File: src/rtl/dmgplus_pkg.sv
// Shared definitions for the DMG+ splash generator: FSM states, the "DMG+" signature
// and the splash image geometry.
package dmgplus_pkg;

  localparam int unsigned NUM_PIXELS      = 23040;
  localparam int unsigned BYTES_PER_IMAGE = NUM_PIXELS / 4;

  localparam logic [7:0] SIG_BYTE0 = 8'h44;
  localparam logic [7:0] SIG_BYTE1 = 8'h4D;
  localparam logic [7:0] SIG_BYTE2 = 8'h47;
  localparam logic [7:0] SIG_BYTE3 = 8'h2B;

  typedef enum logic [2:0] {
    S_IDLE,
    S_SIG_RD,
    S_SIG_CHK,
    S_IMG_RD,
    S_IMG_WR,
    S_HOLD,
    S_DONE,
    S_CLEAR
  } splash_state_t;

  typedef enum logic [1:0] {
    RD_IDLE,
    RD_DRAIN,
    RD_REQ,
    RD_WAIT
  } rd_state_t;

  function automatic logic [7:0] sig_byte(input logic [1:0] idx);
    case (idx)
      2'd0:    return SIG_BYTE0;
      2'd1:    return SIG_BYTE1;
      2'd2:    return SIG_BYTE2;
      default: return SIG_BYTE3;
    endcase
  endfunction

  // The leftmost pixel of a byte sits in its top two bits.
  function automatic logic [1:0] pixel_of(input logic [7:0] b, input logic [1:0] slot);
    case (slot)
      2'd0:    return b[7:6];
      2'd1:    return b[5:4];
      2'd2:    return b[3:2];
      default: return b[1:0];
    endcase
  endfunction

endpackage

File: src/rtl/dmgplus_rom_reader.sv
// Single-byte cartridge ROM reader: request/busy handshake with a synchronized busy line.
module dmgplus_rom_reader (
  input  logic        clk,
  input  logic        rst,
  input  logic        abort,
  input  logic        start,
  input  logic [15:0] addr,
  output logic [7:0]  data,
  output logic        done,
  output logic [15:0] rom_addr,
  output logic        rom_rd,
  input  logic [7:0]  rom_data,
  input  logic        rom_bsy
);
  import dmgplus_pkg::*;

  rd_state_t   state, state_next;
  logic        bsy_meta, bsy_sync;
  logic [15:0] addr_q;

  assign rom_addr = addr_q;
  assign rom_rd   = (state == RD_REQ);

  always_ff @(posedge clk) begin
    if (rst) begin
      bsy_meta <= 1'b0;
      bsy_sync <= 1'b0;
    end else begin
      bsy_meta <= rom_bsy;
      bsy_sync <= bsy_meta;
    end
  end

  // A busy still high from an abandoned read must clear before a new request goes out.
  always_comb begin
    state_next = state;
    case (state)
      RD_IDLE:  if (start) state_next = bsy_sync ? RD_DRAIN : RD_REQ;
      RD_DRAIN: if (!bsy_sync) state_next = RD_REQ;
      RD_REQ:   if (bsy_sync) state_next = RD_WAIT;
      RD_WAIT:  if (!bsy_sync) state_next = RD_IDLE;
      default:  state_next = RD_IDLE;
    endcase
  end

  always_ff @(posedge clk) begin
    if (rst || abort) begin
      state  <= RD_IDLE;
      addr_q <= 16'h0000;
      data   <= 8'h00;
      done   <= 1'b0;
    end else begin
      state <= state_next;
      done  <= 1'b0;
      if (state == RD_IDLE && start) addr_q <= addr;
      if (state == RD_WAIT && !bsy_sync) begin
        data <= rom_data;
        done <= 1'b1;
      end
    end
  end

endmodule

File: src/rtl/dmgplus_splash_gen.sv
// DMG+ boot splash: checks the ROM signature, streams the 2bpp image into VRAM, holds it
// for a number of frames. Define DMGPLUS_CLEAR_EN to blank VRAM on a signature mismatch.
module dmgplus_splash_gen #(
  parameter logic [15:0] SIG_ADDR      = 16'h0200,
  parameter int unsigned SPLASH_FRAMES = 120,
  parameter int unsigned NUM_PIXELS    = dmgplus_pkg::NUM_PIXELS
) (
  input  logic        clk_8m,
  input  logic        rst,
  input  logic        ena,
  input  logic        in_vblank,
  output logic [15:0] rom_addr,
  input  logic [7:0]  rom_data,
  output logic        rom_rd,
  input  logic        rom_bsy,
  output logic        vramclk,
  output logic [15:0] vramaddr,
  output logic [1:0]  vramdata,
  output logic        vramwe,
  output logic        is_dmgplus,
  output logic        rom_read_done,
  output logic        splash_done
);
  import dmgplus_pkg::*;

  localparam logic [14:0] LAST_PIX   = 15'(NUM_PIXELS - 1);
  localparam logic [7:0]  LAST_FRAME = 8'(SPLASH_FRAMES - 1);

  splash_state_t state, state_next;
  logic [15:0]   byte_addr;
  logic [1:0]    sig_idx;
  logic [14:0]   pix_cnt;
  logic [7:0]    frame_cnt;
  logic          rd_start, rd_done;
  logic [7:0]    rd_data;
  logic          vb_meta, vb_sync, vb_prev, vb_edge;
  logic          sig_match, pix_last, burst_last;

  assign vramclk    = clk_8m;
  assign vb_edge    = vb_sync & ~vb_prev;
  assign sig_match  = (rd_data == sig_byte(sig_idx));
  assign pix_last   = (pix_cnt == LAST_PIX);
  assign burst_last = (pix_cnt[1:0] == 2'd3);

  dmgplus_rom_reader u_reader (
    .clk      (clk_8m),
    .rst      (rst),
    .abort    (~ena),
    .start    (rd_start),
    .addr     (byte_addr),
    .data     (rd_data),
    .done     (rd_done),
    .rom_addr (rom_addr),
    .rom_rd   (rom_rd),
    .rom_data (rom_data),
    .rom_bsy  (rom_bsy)
  );

  always_ff @(posedge clk_8m) begin
    if (rst) begin
      vb_meta <= 1'b0;
      vb_sync <= 1'b0;
      vb_prev <= 1'b0;
    end else begin
      vb_meta <= in_vblank;
      vb_sync <= vb_meta;
      vb_prev <= vb_sync;
    end
  end

  always_comb begin
    state_next = state;
    case (state)
      S_IDLE:    if (ena) state_next = S_SIG_RD;
      S_SIG_RD:  if (rd_done) state_next = S_SIG_CHK;
      S_SIG_CHK: begin
        if (!sig_match)
`ifdef DMGPLUS_CLEAR_EN
          state_next = S_CLEAR;
`else
          state_next = S_DONE;
`endif
        else if (sig_idx == 2'd3)
          state_next = S_IMG_RD;
        else
          state_next = S_SIG_RD;
      end
      S_IMG_RD:  if (rd_done) state_next = S_IMG_WR;
      S_IMG_WR:  if (burst_last) state_next = pix_last ? S_HOLD : S_IMG_RD;
      S_HOLD:    if (vb_edge && frame_cnt == LAST_FRAME) state_next = S_DONE;
      S_DONE:    state_next = S_DONE;
      S_CLEAR:   if (pix_last) state_next = S_DONE;
      default:   state_next = S_IDLE;
    endcase
    if (!ena) state_next = S_IDLE;
  end

  always_comb begin
    vramwe   = 1'b0;
    vramaddr = 16'h0000;
    vramdata = 2'b00;
    if (state == S_IMG_WR) begin
      vramwe   = 1'b1;
      vramaddr = {1'b0, pix_cnt};
      vramdata = pixel_of(rd_data, pix_cnt[1:0]);
    end else if (state == S_CLEAR) begin
      vramwe   = 1'b1;
      vramaddr = {1'b0, pix_cnt};
    end
  end

  // A fresh read is launched on every entry into a read state, so one start per byte.
  always_ff @(posedge clk_8m) begin
    if (rst) begin
      state         <= S_IDLE;
      rd_start      <= 1'b0;
      byte_addr     <= SIG_ADDR;
      sig_idx       <= 2'd0;
      pix_cnt       <= 15'd0;
      frame_cnt     <= 8'd0;
      is_dmgplus    <= 1'b0;
      rom_read_done <= 1'b0;
      splash_done   <= 1'b0;
    end else begin
      state    <= state_next;
      rd_start <= (state_next == S_SIG_RD || state_next == S_IMG_RD) && (state_next != state);
      if (!ena || state == S_IDLE) begin
        byte_addr     <= SIG_ADDR;
        sig_idx       <= 2'd0;
        pix_cnt       <= 15'd0;
        frame_cnt     <= 8'd0;
        is_dmgplus    <= 1'b0;
        rom_read_done <= 1'b0;
        splash_done   <= 1'b0;
      end else begin
        case (state)
          S_SIG_CHK: begin
            if (sig_match) begin
              byte_addr <= byte_addr + 16'd1;
              sig_idx   <= sig_idx + 2'd1;
              if (sig_idx == 2'd3) is_dmgplus <= 1'b1;
            end else begin
              pix_cnt <= 15'd0;
`ifndef DMGPLUS_CLEAR_EN
              rom_read_done <= 1'b1;
              splash_done   <= 1'b1;
`endif
            end
          end
          S_IMG_WR: begin
            pix_cnt <= pix_cnt + 15'd1;
            if (burst_last) begin
              if (pix_last) begin
                rom_read_done <= 1'b1;
                frame_cnt     <= 8'd0;
              end else begin
                byte_addr <= byte_addr + 16'd1;
              end
            end
          end
          S_HOLD: begin
            if (vb_edge) begin
              frame_cnt <= frame_cnt + 8'd1;
              if (frame_cnt == LAST_FRAME) splash_done <= 1'b1;
            end
          end
          S_CLEAR: begin
            pix_cnt <= pix_cnt + 15'd1;
            if (pix_last) begin
              rom_read_done <= 1'b1;
              splash_done   <= 1'b1;
            end
          end
          default: ;
        endcase
      end
    end
  end

endmodule

File: config.mk
export PLATFORM = asap7
export DESIGN_NAME = dmgplus_splash_gen
export DESIGN_NICKNAME = d
export VERILOG_FILES = /design/src/rtl/dmgplus_pkg.sv /design/src/rtl/dmgplus_rom_reader.sv /design/src/rtl/dmgplus_splash_gen.sv
export SDC_FILE = /design/constraint.sdc
export NUM_CORES = 1
export LEC_CHECK = 0
export BUFFER_PORTS_ARGS = -buffer_cell BUFx2_ASAP7_75t_R
export CAP_MARGIN = 20
export CORE_MARGIN = 2
export CORE_UTILIZATION = 45
export CORNER = TC
export DETAILED_ROUTE_END_ITERATION = 7
export PLACE_DENSITY = 0.68
export SYNTH_ARGS = -nofsm -noshare
export SYNTH_HDL_FRONTEND = slang
export SYNTH_SLANG_ARGS = --single-unit
File: constraint.sdc
# times in ps, capacitances in fF
create_clock -name clk_8m -period 330 [get_ports clk_8m]
set_input_delay 99 -clock clk_8m [delete_from_list [all_inputs] [get_ports clk_8m]]
set_output_delay 99 -clock clk_8m [all_outputs]
set_load 5 [all_outputs]
File: asap7_excerpts/config.mk
# Excerpt of asap7/config.mk
# The design's config.mk overrides what is set with ?=.
export DONT_USE_CELLS          = *x1p*_ASAP7* *xp*_ASAP7*
export DONT_USE_CELLS          += SDF* ICG*
export IO_PLACER_H             ?= M4
export IO_PLACER_V             ?= M5
export MIN_ROUTING_LAYER       ?= M2
export MIN_CLK_ROUTING_LAYER   ?= M4
export MAX_ROUTING_LAYER       ?= M7
File: asap7_excerpts/tech.lef
# Excerpt of asap7/lef/asap7_tech_1x_201209.lef
LAYER M2
  TYPE ROUTING ;
  DIRECTION HORIZONTAL ;
  WIDTH 0.018 ;
  PITCH 0.045 0.036 ;
END M2
LAYER M3
  TYPE ROUTING ;
  DIRECTION VERTICAL ;
  PITCH 0.036 ;
  WIDTH 0.018 ;
END M3
LAYER M4
  TYPE ROUTING ;
  DIRECTION HORIZONTAL ;
  PITCH 0.048 ;
  WIDTH 0.024 ;
END M4
LAYER M5
  TYPE ROUTING ;
  DIRECTION VERTICAL ;
  PITCH 0.048 ;
  WIDTH 0.024 ;
END M5
LAYER M6
  TYPE ROUTING ;
  DIRECTION HORIZONTAL ;
  PITCH 0.064 ;
  WIDTH 0.032 ;
END M6
LAYER M7
  TYPE ROUTING ;
  DIRECTION VERTICAL ;
  PITCH 0.064 ;
  WIDTH 0.032 ;
  TYPE ROUTING ;
  DIRECTION VERTICAL ;
END M7
# Excerpt of asap7/lef/asap7sc7p5t_28_R_1x_220121a.lef
SITE asap7sc7p5t
  CLASS CORE ;
  SIZE 0.054 BY 0.270 ;
END asap7sc7p5t
File: asap7_excerpts/setRC.tcl
# Excerpt of asap7/setRC.tcl
# kohm/um and fF/um, for estimates until the routed wires are extracted.
set_layer_rc -layer M2 -resistance 4.62311E-02 -capacitance 1.84542E-01
set_layer_rc -layer M3 -resistance 3.63251E-02 -capacitance 1.53955E-01
set_layer_rc -layer M4 -resistance 2.03083E-02 -capacitance 1.89434E-01
set_layer_rc -layer M5 -resistance 1.93005E-02 -capacitance 1.71593E-01
set_layer_rc -layer M6 -resistance 1.18619E-02 -capacitance 1.76146E-01
set_layer_rc -layer M7 -resistance 1.25311E-02 -capacitance 1.47030E-01
set_wire_rc -signal -resistance 3.23151E-02 -capacitance 1.73323E-01
set_wire_rc -clock -resistance 5.13971E-02 -capacitance 1.44549E-01
File: asap7_excerpts/cells.lib
/* Excerpt of the cell library that the flow read, with its values unchanged. Cells: for some kinds
   of gate, the type with the most instances after synthesis of the first run. All files have the
   units and conditions of the first. Everything else is left out. */
/* asap7/lib/NLDM/asap7sc7p5t_INVBUF_RVT_TT_nldm_220122.lib.gz */
library (asap7sc7p5t_INVBUF_RVT_TT_nldm_211120) {
  delay_model : table_lookup;
  capacitive_load_unit (1,ff);
  leakage_power_unit : "1pW";
  time_unit : "1ps";
  voltage_unit : "1V";
  nom_temperature : 25;
  nom_voltage : 0.7;
  operating_conditions (PVT_0P7V_25C) {
    process : 1;
    temperature : 25;
    voltage : 0.7;
  }
  cell (INVx1_ASAP7_75t_R) {
    area : 0.04374;
    leakage_power () {
      value : 51.1588;
    }
    pin (Y) {
      direction : output;
      function : "!A";
    }
    pin (A) {
      direction : input;
      capacitance : 0.619928;
    }
  }
}
/* asap7/lib/NLDM/asap7sc7p5t_OA_RVT_TT_nldm_211120.lib.gz */
library (asap7sc7p5t_OA_RVT_TT_nldm_211120) {
  cell (OA211x2_ASAP7_75t_R) {
    area : 0.11664;
    leakage_power () {
      value : 158.446;
    }
    pin (Y) {
      direction : output;
      function : "(A1 * B * C) + (A2 * B * C)";
    }
    pin (A1) {
      direction : input;
      capacitance : 0.488092;
    }
    pin (A2) {
      direction : input;
      capacitance : 0.516908;
    }
    pin (B) {
      direction : input;
      capacitance : 0.393812;
    }
    pin (C) {
      direction : input;
      capacitance : 0.404454;
    }
  }
}
/* asap7/lib/NLDM/asap7sc7p5t_SEQ_RVT_TT_nldm_220123.lib */
library (asap7sc7p5t_SEQ_RVT_TT_nldm_220123) {
  cell (DFFHQNx1_ASAP7_75t_R) {
    area : 0.2916;
    leakage_power () {
      value : 229.737;
    }
    pin (QN) {
      direction : output;
      function : "IQN";
    }
    pin (CLK) {
      direction : input;
      capacitance : 0.474736;
    }
    pin (D) {
      direction : input;
      capacitance : 0.558822;
    }
    ff (IQN,IQNN) {
      clocked_on : "CLK";
      next_state : "!D";
    }
  }
}
/* asap7/lib/NLDM/asap7sc7p5t_SIMPLE_RVT_TT_nldm_211120.lib.gz */
library (asap7sc7p5t_SIMPLE_RVT_TT_nldm_211120) {
  cell (NAND2x1_ASAP7_75t_R) {
    area : 0.08748;
    leakage_power () {
      value : 91.2355;
    }
    pin (Y) {
      direction : output;
      function : "(!A) + (!B)";
    }
    pin (A) {
      direction : input;
      capacitance : 0.990183;
    }
    pin (B) {
      direction : input;
      capacitance : 0.990331;
    }
  }
}
-- After elaboration in Yosys (flattened, before gate mapping)
Index checks and enable logic that the tools add are counted.
- register bits: 80
- input port bits: 13
- output and inout port bits: 40
- add/sub/neg operators: 4
- equal/unequal tests: 34
- multiplexer cells: 42
- bitwise logic cells: 3
- reductions and logical operators: 28
- operators with widths (cell ; count):
    16-bit two-way mux ; 3
    15-bit two-way mux ; 3
    16-bit case mux with 2 select lines ; 1
    15-bit case mux with 2 select lines ; 1
    3-bit two-way mux ; 8
    8-bit two-way mux ; 3
    3-bit case mux with 8 select lines ; 1
    2-bit inequality test (second input constant) ; 11
    7-bit case mux with 3 select lines ; 1
    16-bit by 1-bit adder with 16-bit output (second input constant) ; 1
    8-bit case mux with 2 select lines ; 1
    15-bit by 1-bit adder with 15-bit output (second input constant) ; 1
    15-bit equality test (second input constant) ; 1
    2-bit two-way mux ; 7
    2-bit equality test (second input constant) ; 6
    3-bit equality test (second input constant) ; 4
    4-bit AND reduction ; 3
    3-bit by 2-bit equality test with 1-bit output (second input constant) ; 3
    1-bit two-way mux ; 9
    8-bit by 1-bit adder with 8-bit output (second input constant) ; 1
    8-bit by 7-bit equality test with 1-bit output (second input constant) ; 1
    8-bit equality test ; 1
    2-bit case mux with 4 select lines ; 1
    2-bit by 1-bit equality test with 1-bit output (second input constant) ; 3
    other kinds (19) ; 36

-- Longest topological paths before layout
Gate-level depths: netlist of the first run.
- depth after elaboration: 9
- mapped depth: 10
- gate-level depth less buffers: 6

-- Modules after synthesis
From an unflattened synthesis of the first run, not the netlist that was laid out.
- cells, all modules: 496
- area total of the unflattened synthesis: 60.624 µm²
- modules (own cells, without submodules) (module ; instances ; cells each ; area an instance (µm²)):
    dmgplus_splash_gen ; 1 ; 372 ; 44.032
    dmgplus_rom_reader ; 1 ; 124 ; 16.592

-- Use of the excerpt's cells after synthesis of the first run
- cells by type (cell ; count ; area of all instances (µm²)):
    DFFHQNx1 ; 80 ; 23.328
    INVx1 ; 53 ; 2.318
    OA211x2 ; 38 ; 4.432
    NAND2x1 ; 36 ; 3.149
    types not in the excerpt (34) ; 266 ; 27.090
    all cells ; 473 ; 60.317

==> flow_summary.ini, run 1 <==
[cells_and_area]
area_growth_pct = 17.14
fillers = 674
multi_input_area_sq_um = 32.89
drive_gt1_frac = 0.4029
n_antenna_cell = 0
final_util = 0.5417
regArea_sq_um = 23.37
nets = 554

[place]
place_congestion = 0.5675
dpl.hpwl_um = 852.8
port_buffers = 51

[sta]
holdWs_ps = 48.54
fmax_mhz = 2860
fin_skew_ps = 12.31
worstMarginPinSlew_ps = 158.5
timing.final.crit_share = 1.060
fin_crit_ps = 349.7
fin_ws_ps = -19.70
slew_violations = 0
rsz0062_at_grt = true
hold_viol = 0
setup_viol = 18
relSlewSlack = 0.5047

[routing]
avgRoutedWirePerCell_um = 1.813
postRouteAntennaNets = 0
viasPerCell = 6.716
drt-total-wl_um = 1142
drtIter0Drc = 162
vias = 4231
drc = 0
firstDrtPassIters = 4

[cts]
clockBufferDepth = 2
cts_inserted_buffers = 9
h-tree-depth = 3
ctsHoldBuffers = 0
clkLatencyLatePin_ps = 60
cts_tree = built
clkTransAtPathRegs_ps = 25
root_buffer = BUFx4

[logic_synthesis]
synthDistinctLibCells = 38
synth_seq_cells = 80
syn_nets = 486
yosysWarnings = 1
avgSynthCellArea_sq_um = 0.1275
ys_seq_area_frac = 0.3868
netlist_area_sq_um = 60.32
postSynthCellCount = 473

[die]
rows = 42
die_w_um = 15.58
dieArea_sq_um = 242.6
start_util = 0.4624
core_area_sq_um = 130.4
pin_count = 53
fp.dieH_um = 15.58

[run_status]
status = complete, but fails checks
violations = setup timing

[job]
cap_violations = 0

[global_route]
grt_max_degree = 33
grt_overflow = 0
grt_pass1_vias = 4022
grt_usage = 0.05800
grt_pass1_wl_um = 1875

[worst_hold_path]
hold_path_depth = 1
min_from = u_reader.bsy_meta
hp-class = flop to flop
holdPathEnd = u_reader.bsy_sync

[worst_setup_path]
r2r-start = state[0]
end_kind = output port
r2r-end = byte_addr[6]
crit_fanout = 5
startpoint_type = flop
required_ps = 231
arrival_ps = 251
r2r_setup_slack_ps = 12
r2r_cells = 8
crit_type = flop to output port

[power]
total_power_uw = 530.4
ir_worst_vdd_mv = 3.195
power.density_mw_per_mm2 = 7507
power_leakage_uw = 0.07313
critical path, cell delays in order (launching register included):
cell	delay, ps
DFFHQNx2	69
OR2x2	28
AO21x2	37
BUFx6f	27
NOR2x1	11
BUFx3	25
stage by stage:
stage | setup WS [ps] | setup TNS [ps] | std cells | instance area [sq um]
2_1_floorplan | 1.974 | 0 | 473 | 60.43
3_3_place_gp | 13.99 | 0 | 605 | 66.38
3_5_place_dp | 7.783 | 0 | 605 | 66.38
4_1_cts | -26.31 | -395.8 | 630 | 69.93
5_1_grt | -27.85 | -428.9 | 630 | 70.65
6_report | -19.70 | -298.2 | 630 | 70.65
cells in the mapped netlist:
cell type	n	area share
OA211x2	38	0.073
AO22x1	1	0.0022
AO31x2	2	0.0077
OA21x2	13	0.022
AND3x1	25	0.036
OR5x1	5	0.0097
BUFx3	4	0.0058
DFFHQNx1	80	0.39
AND2x2	28	0.041
AOI21x1	10	0.019
AND5x1	4	0.0077
XNOR2x2	7	0.019
OAI21x1	23	0.044
NOR3x1	2	0.0053
INVx1	53	0.038
AOI211x1	1	0.0029
TIELOx1	1	0.00073
AND4x1	4	0.0068
OR4x1	10	0.017
AOI22x1	1	0.0024
AO21x1	15	0.022
NAND3x1	1	0.0027
AND4x2	1	0.0019
OA22x2	2	0.0048
BUFx6f	4	0.0097
OA31x2	1	0.0036
OR2x2	11	0.016
OR3x1	34	0.049
NOR2x1	24	0.035
BUFx2	20	0.024
NAND2x1	36	0.052
AO32x1	2	0.0039
OA33x2	1	0.0024
NAND2x2	1	0.0024
OAI22x1	2	0.0048
AO211x2	2	0.0077
AO21x2	1	0.0017
XOR2x2	3	0.0080
cell families after synthesis:
group,count (synthesis),synth area share
XOR/XNOR,10,0.02659
AND/OR/NAND/NOR,186,0.2826
other,1,0.0007252
AO/OA/AOI/OAI,115,0.2253
flip-flops,80,0.3868
buffers and inverters,81,0.07808
power breakdown:
part	internal, uW	leakage, uW	total, uW	switching [uW]
Clock	106	0.00252	213	106
Combinational	11.3	0.0529	27.2	15.8
Sequential	289	0.0177	290	1.53
worst max path at each step:
| stage | from | endpoint | cells past startpoint |
|---|---|---|---|
| global route | state[1] | vramaddr[5] | 5 |
| finish | state[1] | vramaddr[8] | 5 |
| global placement | sig_idx[0] | byte_addr[4] | 7 |
| detailed placement | sig_idx[0] | byte_addr[4] | 7 |
| CTS | state[1] | vramaddr[8] | 5 |
| floorplan | state[0] | vramaddr[10] | 6 |
cell usage in the layout, fill, tap and decap left out, drive strengths merged:
cell    count
OAI21      23
AND5        4
XNOR2       7
BUF        99
AND3       25
AO211       2
OR4        10
AOI22       1
OA211      38
INV        55
AOI211      1
NAND3       1
AND2       28
AO31        2
AO21       16
NOR3        2
DFFHQN     80
AOI21      10
OA22        2
AND4        5
NAND2      37
XOR2        3
OR3        34
OA31        1
AO22        1
OR2        11
TIELO       1
OR5         5
NOR2       24
OAI22       2
AO32        2
OA33        1
OA21       13
per-layer routing:
layer | track usage | vias to the layer above | part of all wire | wire (um)
M1 | - | 1766 | - | -
M5 | 0.02073 | 0 | 0.032 | 36
M3 | 0.1158 | 179 | 0.49 | 554
M7 | 0 | - | 0 | 0
M2 | 0.1231 | 2247 | 0.40 | 457
M6 | 0 | 0 | 0 | 0
M4 | 0.02264 | 39 | 0.082 | 94
state kept, by name (all words and copies together) (netlist names):
signal / cells
u_reader.bsy_sync: 1
sig_idx: 2
u_reader.done: 1
is_dmgplus: 1
frame_cnt: 8
state: 3
byte_addr: 16
rom_read_done: 1
vb_sync: 1
vb_prev: 1
u_reader.state: 2
u_reader.bsy_meta: 1
vb_meta: 1
pix_cnt: 15
u_reader.rom_addr: 16
rd_start: 1
splash_done: 1
u_reader.data: 8
cell type report:
type | instances | area share
Timing Repair inverter | 1 | 0.001032
Sequential cell | 80 | 0.3308
Clock inverter | 1 | 0.001032
Inverter | 53 | 0.03343
Clock buffer | 17 | 0.02765
Multi-Input combinational cell | 311 | 0.4655
Tap cell | 84 | 0.03467
Tie cell | 1 | 0.0006191
Timing Repair Buffer | 82 | 0.1052
repair_timing:
item	CTS	global route
setup buffers	7	0
pin swaps	2	3
endpoints found under the setup margin	19	21
gates resized for setup	49	16
gates cloned	2	0
Power figures use the tool's default switching activity.
==> inputs of run 2 (changes only) <==
Settings changed: CORE_UTILIZATION 45 to 53, PLACE_DENSITY 0.68 to 0.78.
==> run 2 against run 1 <==
  * The flow still finishes with violations (setup timing)
  * Cell area is 2.6% higher
  * First-iteration DRC count is 30% lower
  * Clock-buffer cell count is 1 higher
  * Via count is 5.9% higher
  * Critical endpoint unchanged
  * Largest power group unchanged
  * Highest routed layer unchanged
==> flow_summary.ini, run 2 (synthesized netlist as in run 1, its figures left out) <==
[run_status]
status = complete, but fails checks
violations = setup timing

[die]
start_util = 0.5554
dieArea_sq_um = 215.2
core_area_sq_um = 108.6
pin_count = 53
die_w_um = 14.67
rows = 38
fp.dieH_um = 14.67

[cts]
ctsHoldBuffers = 0
clkLatencyLatePin_ps = 65
root_buffer = BUFx2
clockBufferDepth = 2
clkTransAtPathRegs_ps = 40
cts_tree = built
h-tree-depth = 3
cts_inserted_buffers = 9

[global_route]
grt_pass1_wl_um = 1891
grt_max_degree = 33
grt_usage = 0.06603
grt_overflow = 0
grt_pass1_vias = 4137

[power]
power.density_mw_per_mm2 = 8222
power_leakage_uw = 0.07766
ir_worst_vdd_mv = 4.815
total_power_uw = 596.1

[routing]
viasPerCell = 7.065
firstDrtPassIters = 4
drt-total-wl_um = 1160
wl_m4_um = 105
wl_m2_um = 425
postRouteAntennaNets = 0
avgRoutedWirePerCell_um = 1.830
drtIter0Drc = 114
wl_m3_um = 593
vias = 4479
drc = 0

[sta]
fmax_mhz = 2806
fin_ws_ps = -26.35
worstMarginPinSlew_ps = 154.8
setup_viol = 23
timing.final.crit_share = 1.080
fin_crit_ps = 356.3
slew_violations = 0
holdWs_ps = 46.74
fin_skew_ps = 14.02
rsz0062_at_grt = true
hold_viol = 0
relSlewSlack = 0.5164

[cells_and_area]
n_antenna_cell = 0
final_area_sq_um = 72.51
final_common_cell = DFFHQNx1
drive_gt1_frac = 0.4086
nets = 566
mostFrequentLayoutCells = 80 x DFFHQNx1, 52 x INVx1, 47 x BUFx3
final_util = 0.6677
area_growth_pct = 20.21
fillers = 542

[worst_setup_path]
required_ps = 231
crit_path_start = state[1]
max_stage_delay_ps = 66
critPathSlowestCell = DFFHQNx1
crit_fanout = 5
r2r-start = sig_idx[0]
crit_family = buffers and inverters
arrival_ps = 257
crit_type = flop to output port
end_kind = output port
cp_cell_sequence = BUFx3 -> NAND2x1 -> AO21x2 -> BUFx6f -> NOR2x1 -> BUFx3
startpoint_type = flop
crit_buf_inv = 3
crit_top_cell = BUFx3

[place]
port_buffers = 51
dpl.hpwl_um = 847.1
placed_area_sq_um = 66.41
place_congestion = 0.5597

[worst_hold_path]
hp-class = flop to flop
min_from = vb_meta

[job]
cap_violations = 0
[run 2: metrics by stage]
step | worst slack, ps | setup TNS (ps) | std cells
after detailed placement | 5.134 | 0 | 600
after global routing | -34.58 | -627.3 | 634
after CTS | -30.81 | -463.8 | 631
after floorplan | 1.974 | 0 | 473
after global placement | 9.360 | 0 | 600
final | -26.35 | -420.5 | 634
[run 2: path summary, 6_finish.rpt]
path	endpoint	slack, ps	depth (start not counted)
max	vramaddr[8]	-26	6
min	vb_sync	47	1
max reg2reg	rd_start	-9	7
min reg2reg	vb_sync	47	1
[run 2: layout make-up]
| class | count | area, sq um | share of cell area |
|---|---|---|---|
| tie | 1 | 0.04374 | 0.0006033 |
| sequential | 80 | 23.33 | 0.3217 |
| inverter | 53 | 2.362 | 0.03258 |
| timing repair buffer | 94 | 8.690 | 0.1198 |
| clock buffer | 18 | 2.843 | 0.03921 |
| multi-input combinational | 311 | 32.95 | 0.4545 |
| tap | 76 | 2.216 | 0.03057 |
| timing repair inverter | 1 | 0.07290 | 0.001005 |
[run 2: power by group]
group / switching [uW] / total (uW) / internal (uW)
logic: 16.1 / 28.5 / 12.3
clock network: 111 / 278 / 167
registers: 1.54 / 289 / 288
total: 129 / 596 / 467
[run 2: routing by layer]
layer	GRT usage	share of wire	up-vias
M4	0.02285	0.091	45
M2	0.1355	0.37	2393
M1	-	-	1790
M7	0	0	-
M6	0	0	0
M3	0.1393	0.51	251
M5	0.02281	0.031	0
[run 2: repair_timing]
item / 4_1_cts / 5_1_grt
gates cloned: 2 / 0
setup buffers: 13 / 3
endpoints found under the setup margin: 19 / 29
gates resized for setup: 58 / 12
endpoints found under the hold margin: 0 / 0
pin swaps: 3 / 4
==> inputs of run 3 (changes only) <==
Settings changed: CORE_UTILIZATION 53 to 65, CTS_BUF_LIST set to BUFx4_ASAP7_75t_R BUFx8_ASAP7_75t_R, PLACE_DENSITY 0.78 to 0.89.
Clock period 330 ps to 440 ps, I/O delays scaled along.
==> run 3 against run 2 <==
  * The run now ends clean
  * Cell area shrank 8.2%
  * Largest cell class unchanged
  * Global-route usage grew 0.82 points
  * Worst setup slack gained 36 ps
  * Non-clock buffer count shrank 36
  * Core utilization grew 6.9 points
==> flow_summary.ini, run 3 (synthesized netlist as in run 1, its figures left out) <==
[cells_and_area]
fin_cells = 593
area_growth_pct = 10.35
mostFrequentLayoutCells = 77 x DFFHQNx1, 52 x INVx1, 51 x BUFx2
fillers = 467
final_util = 0.7369
n_antenna_cell = 0
final_common_cell = DFFHQNx1
drive_gt1_frac = 0.3690
nets = 531

[sta]
setup_tns_ps = 0
rsz0062_at_grt = false
slew_violations = 0
fin_ws_ps = 9.402
fin_skew_ps = 4.745
setup_viol = 0
hold_viol = 0
fmax_mhz = 2322
relSlewSlack = 0.5035
worstMarginPinSlew_ps = 158.9
fin_crit_ps = 430.6
timing.final.crit_share = 0.9786

[worst_setup_path]
crit_end = vramaddr[1]
r2r_cells = 7
startpoint_type = flop
arrival_ps = 299
crit_path_start = state[1]
end_kind = output port
r2r-end = byte_addr[1]
crit_fanout = 10
crit_type = flop to output port
r2r-start = state[0]
r2r_setup_slack_ps = 77
required_ps = 308

[global_route]
grt_overflow = 0
grt_max_degree = 33
grt_pass1_vias = 3947
grt_pass1_wl_um = 1821
grt_usage = 0.07426

[routing]
firstDrtPassIters = 4
postRouteAntennaNets = 0
avgRoutedWirePerCell_um = 1.845
drt-total-wl_um = 1094
vias = 4210
drc = 0
drtIter0Drc = 186
viasPerCell = 7.099

[worst_hold_path]
hp-class = flop to flop

[power]
power_leakage_uw = 0.06297
total_power_uw = 389.7
ir_worst_vdd_mv = 2.670
power.density_mw_per_mm2 = 5855

[die]
fp.dieH_um = 13.63
core_area_sq_um = 90.32
start_util = 0.6678
dieArea_sq_um = 185.9
rows = 35
pin_count = 53
die_w_um = 13.63

[place]
dpl.cell_count = 570
dpl.hpwl_um = 802.3
place_congestion = 0.5542
port_buffers = 51
dp_slack_ps = 58.76

[cts]
clkLatencyLatePin_ps = 87
clkTransAtPathRegs_ps = 24
cts_tree = built
ctsHoldBuffers = 0

[job]
cap_violations = 0

[run_status]
status = finished clean
[run 3: what timing repair did]
item | in CTS | in global routing
resized for setup | 4 | 0
endpoints found under the setup margin | 16 | 0
setup buffers | 4 | 0
[run 3: final cells by class]
type	count	area, sq um	area share
multi-input combinational	311	32.24	0.4843
sequential	80	23.37	0.3511
timing repair buffer	58	4.345	0.06528
inverter	53	2.333	0.03505
tap	70	2.041	0.03067
clock buffer	14	1.473	0.02212
clock inverter	6	0.7144	0.01073
tie	1	0.04374	0.0006572
[run 3: how the worst min path moves through the flow]
stage | start | endpoint | cells after the start
after floorplan | u_reader.bsy_meta | u_reader.bsy_sync | 1
after global placement | vb_meta | vb_sync | 1
after detailed placement | u_reader.bsy_meta | u_reader.bsy_sync | 1
after CTS | u_reader.bsy_meta | u_reader.bsy_sync | 1
after global routing | u_reader.bsy_meta | u_reader.bsy_sync | 1
final | u_reader.bsy_meta | u_reader.bsy_sync | 1
[run 3: per-stage QoR]
stage          hold WS [ps]  area [sq um]
2_1_floorplan         47.69         60.32
3_3_place_gp          48.51         64.04
3_5_place_dp          49.21         64.04
4_1_cts               47.29         66.56
5_1_grt               50.63         66.56
6_report              47.73         66.56
[run 3: critical path: stages, from the launching register on]
cell,delay [ps]
DFFHQNx2,67
BUFx3,25
NAND2x1,10
AO21x1,26
BUFx3,34
NOR2x1,14
BUFx2,33
[run 3: power by group]
| part | internal [uW] | switching [uW] |
|---|---|---|
| Clock | 65.5 | 86.4 |
| Sequential | 217 | 1.19 |
| Combinational | 8.17 | 11.9 |
| Total | 290 | 99.5 |
[run 3: layer usage]
metal	wire length, um	track usage	vias to the layer above
M7	0	0	-
M6	0	0	0
M5	37	0.02684	0
M4	102	0.02532	51
M3	551	0.1507	213
M2	402	0.1580	2226
M1	-	-	1720
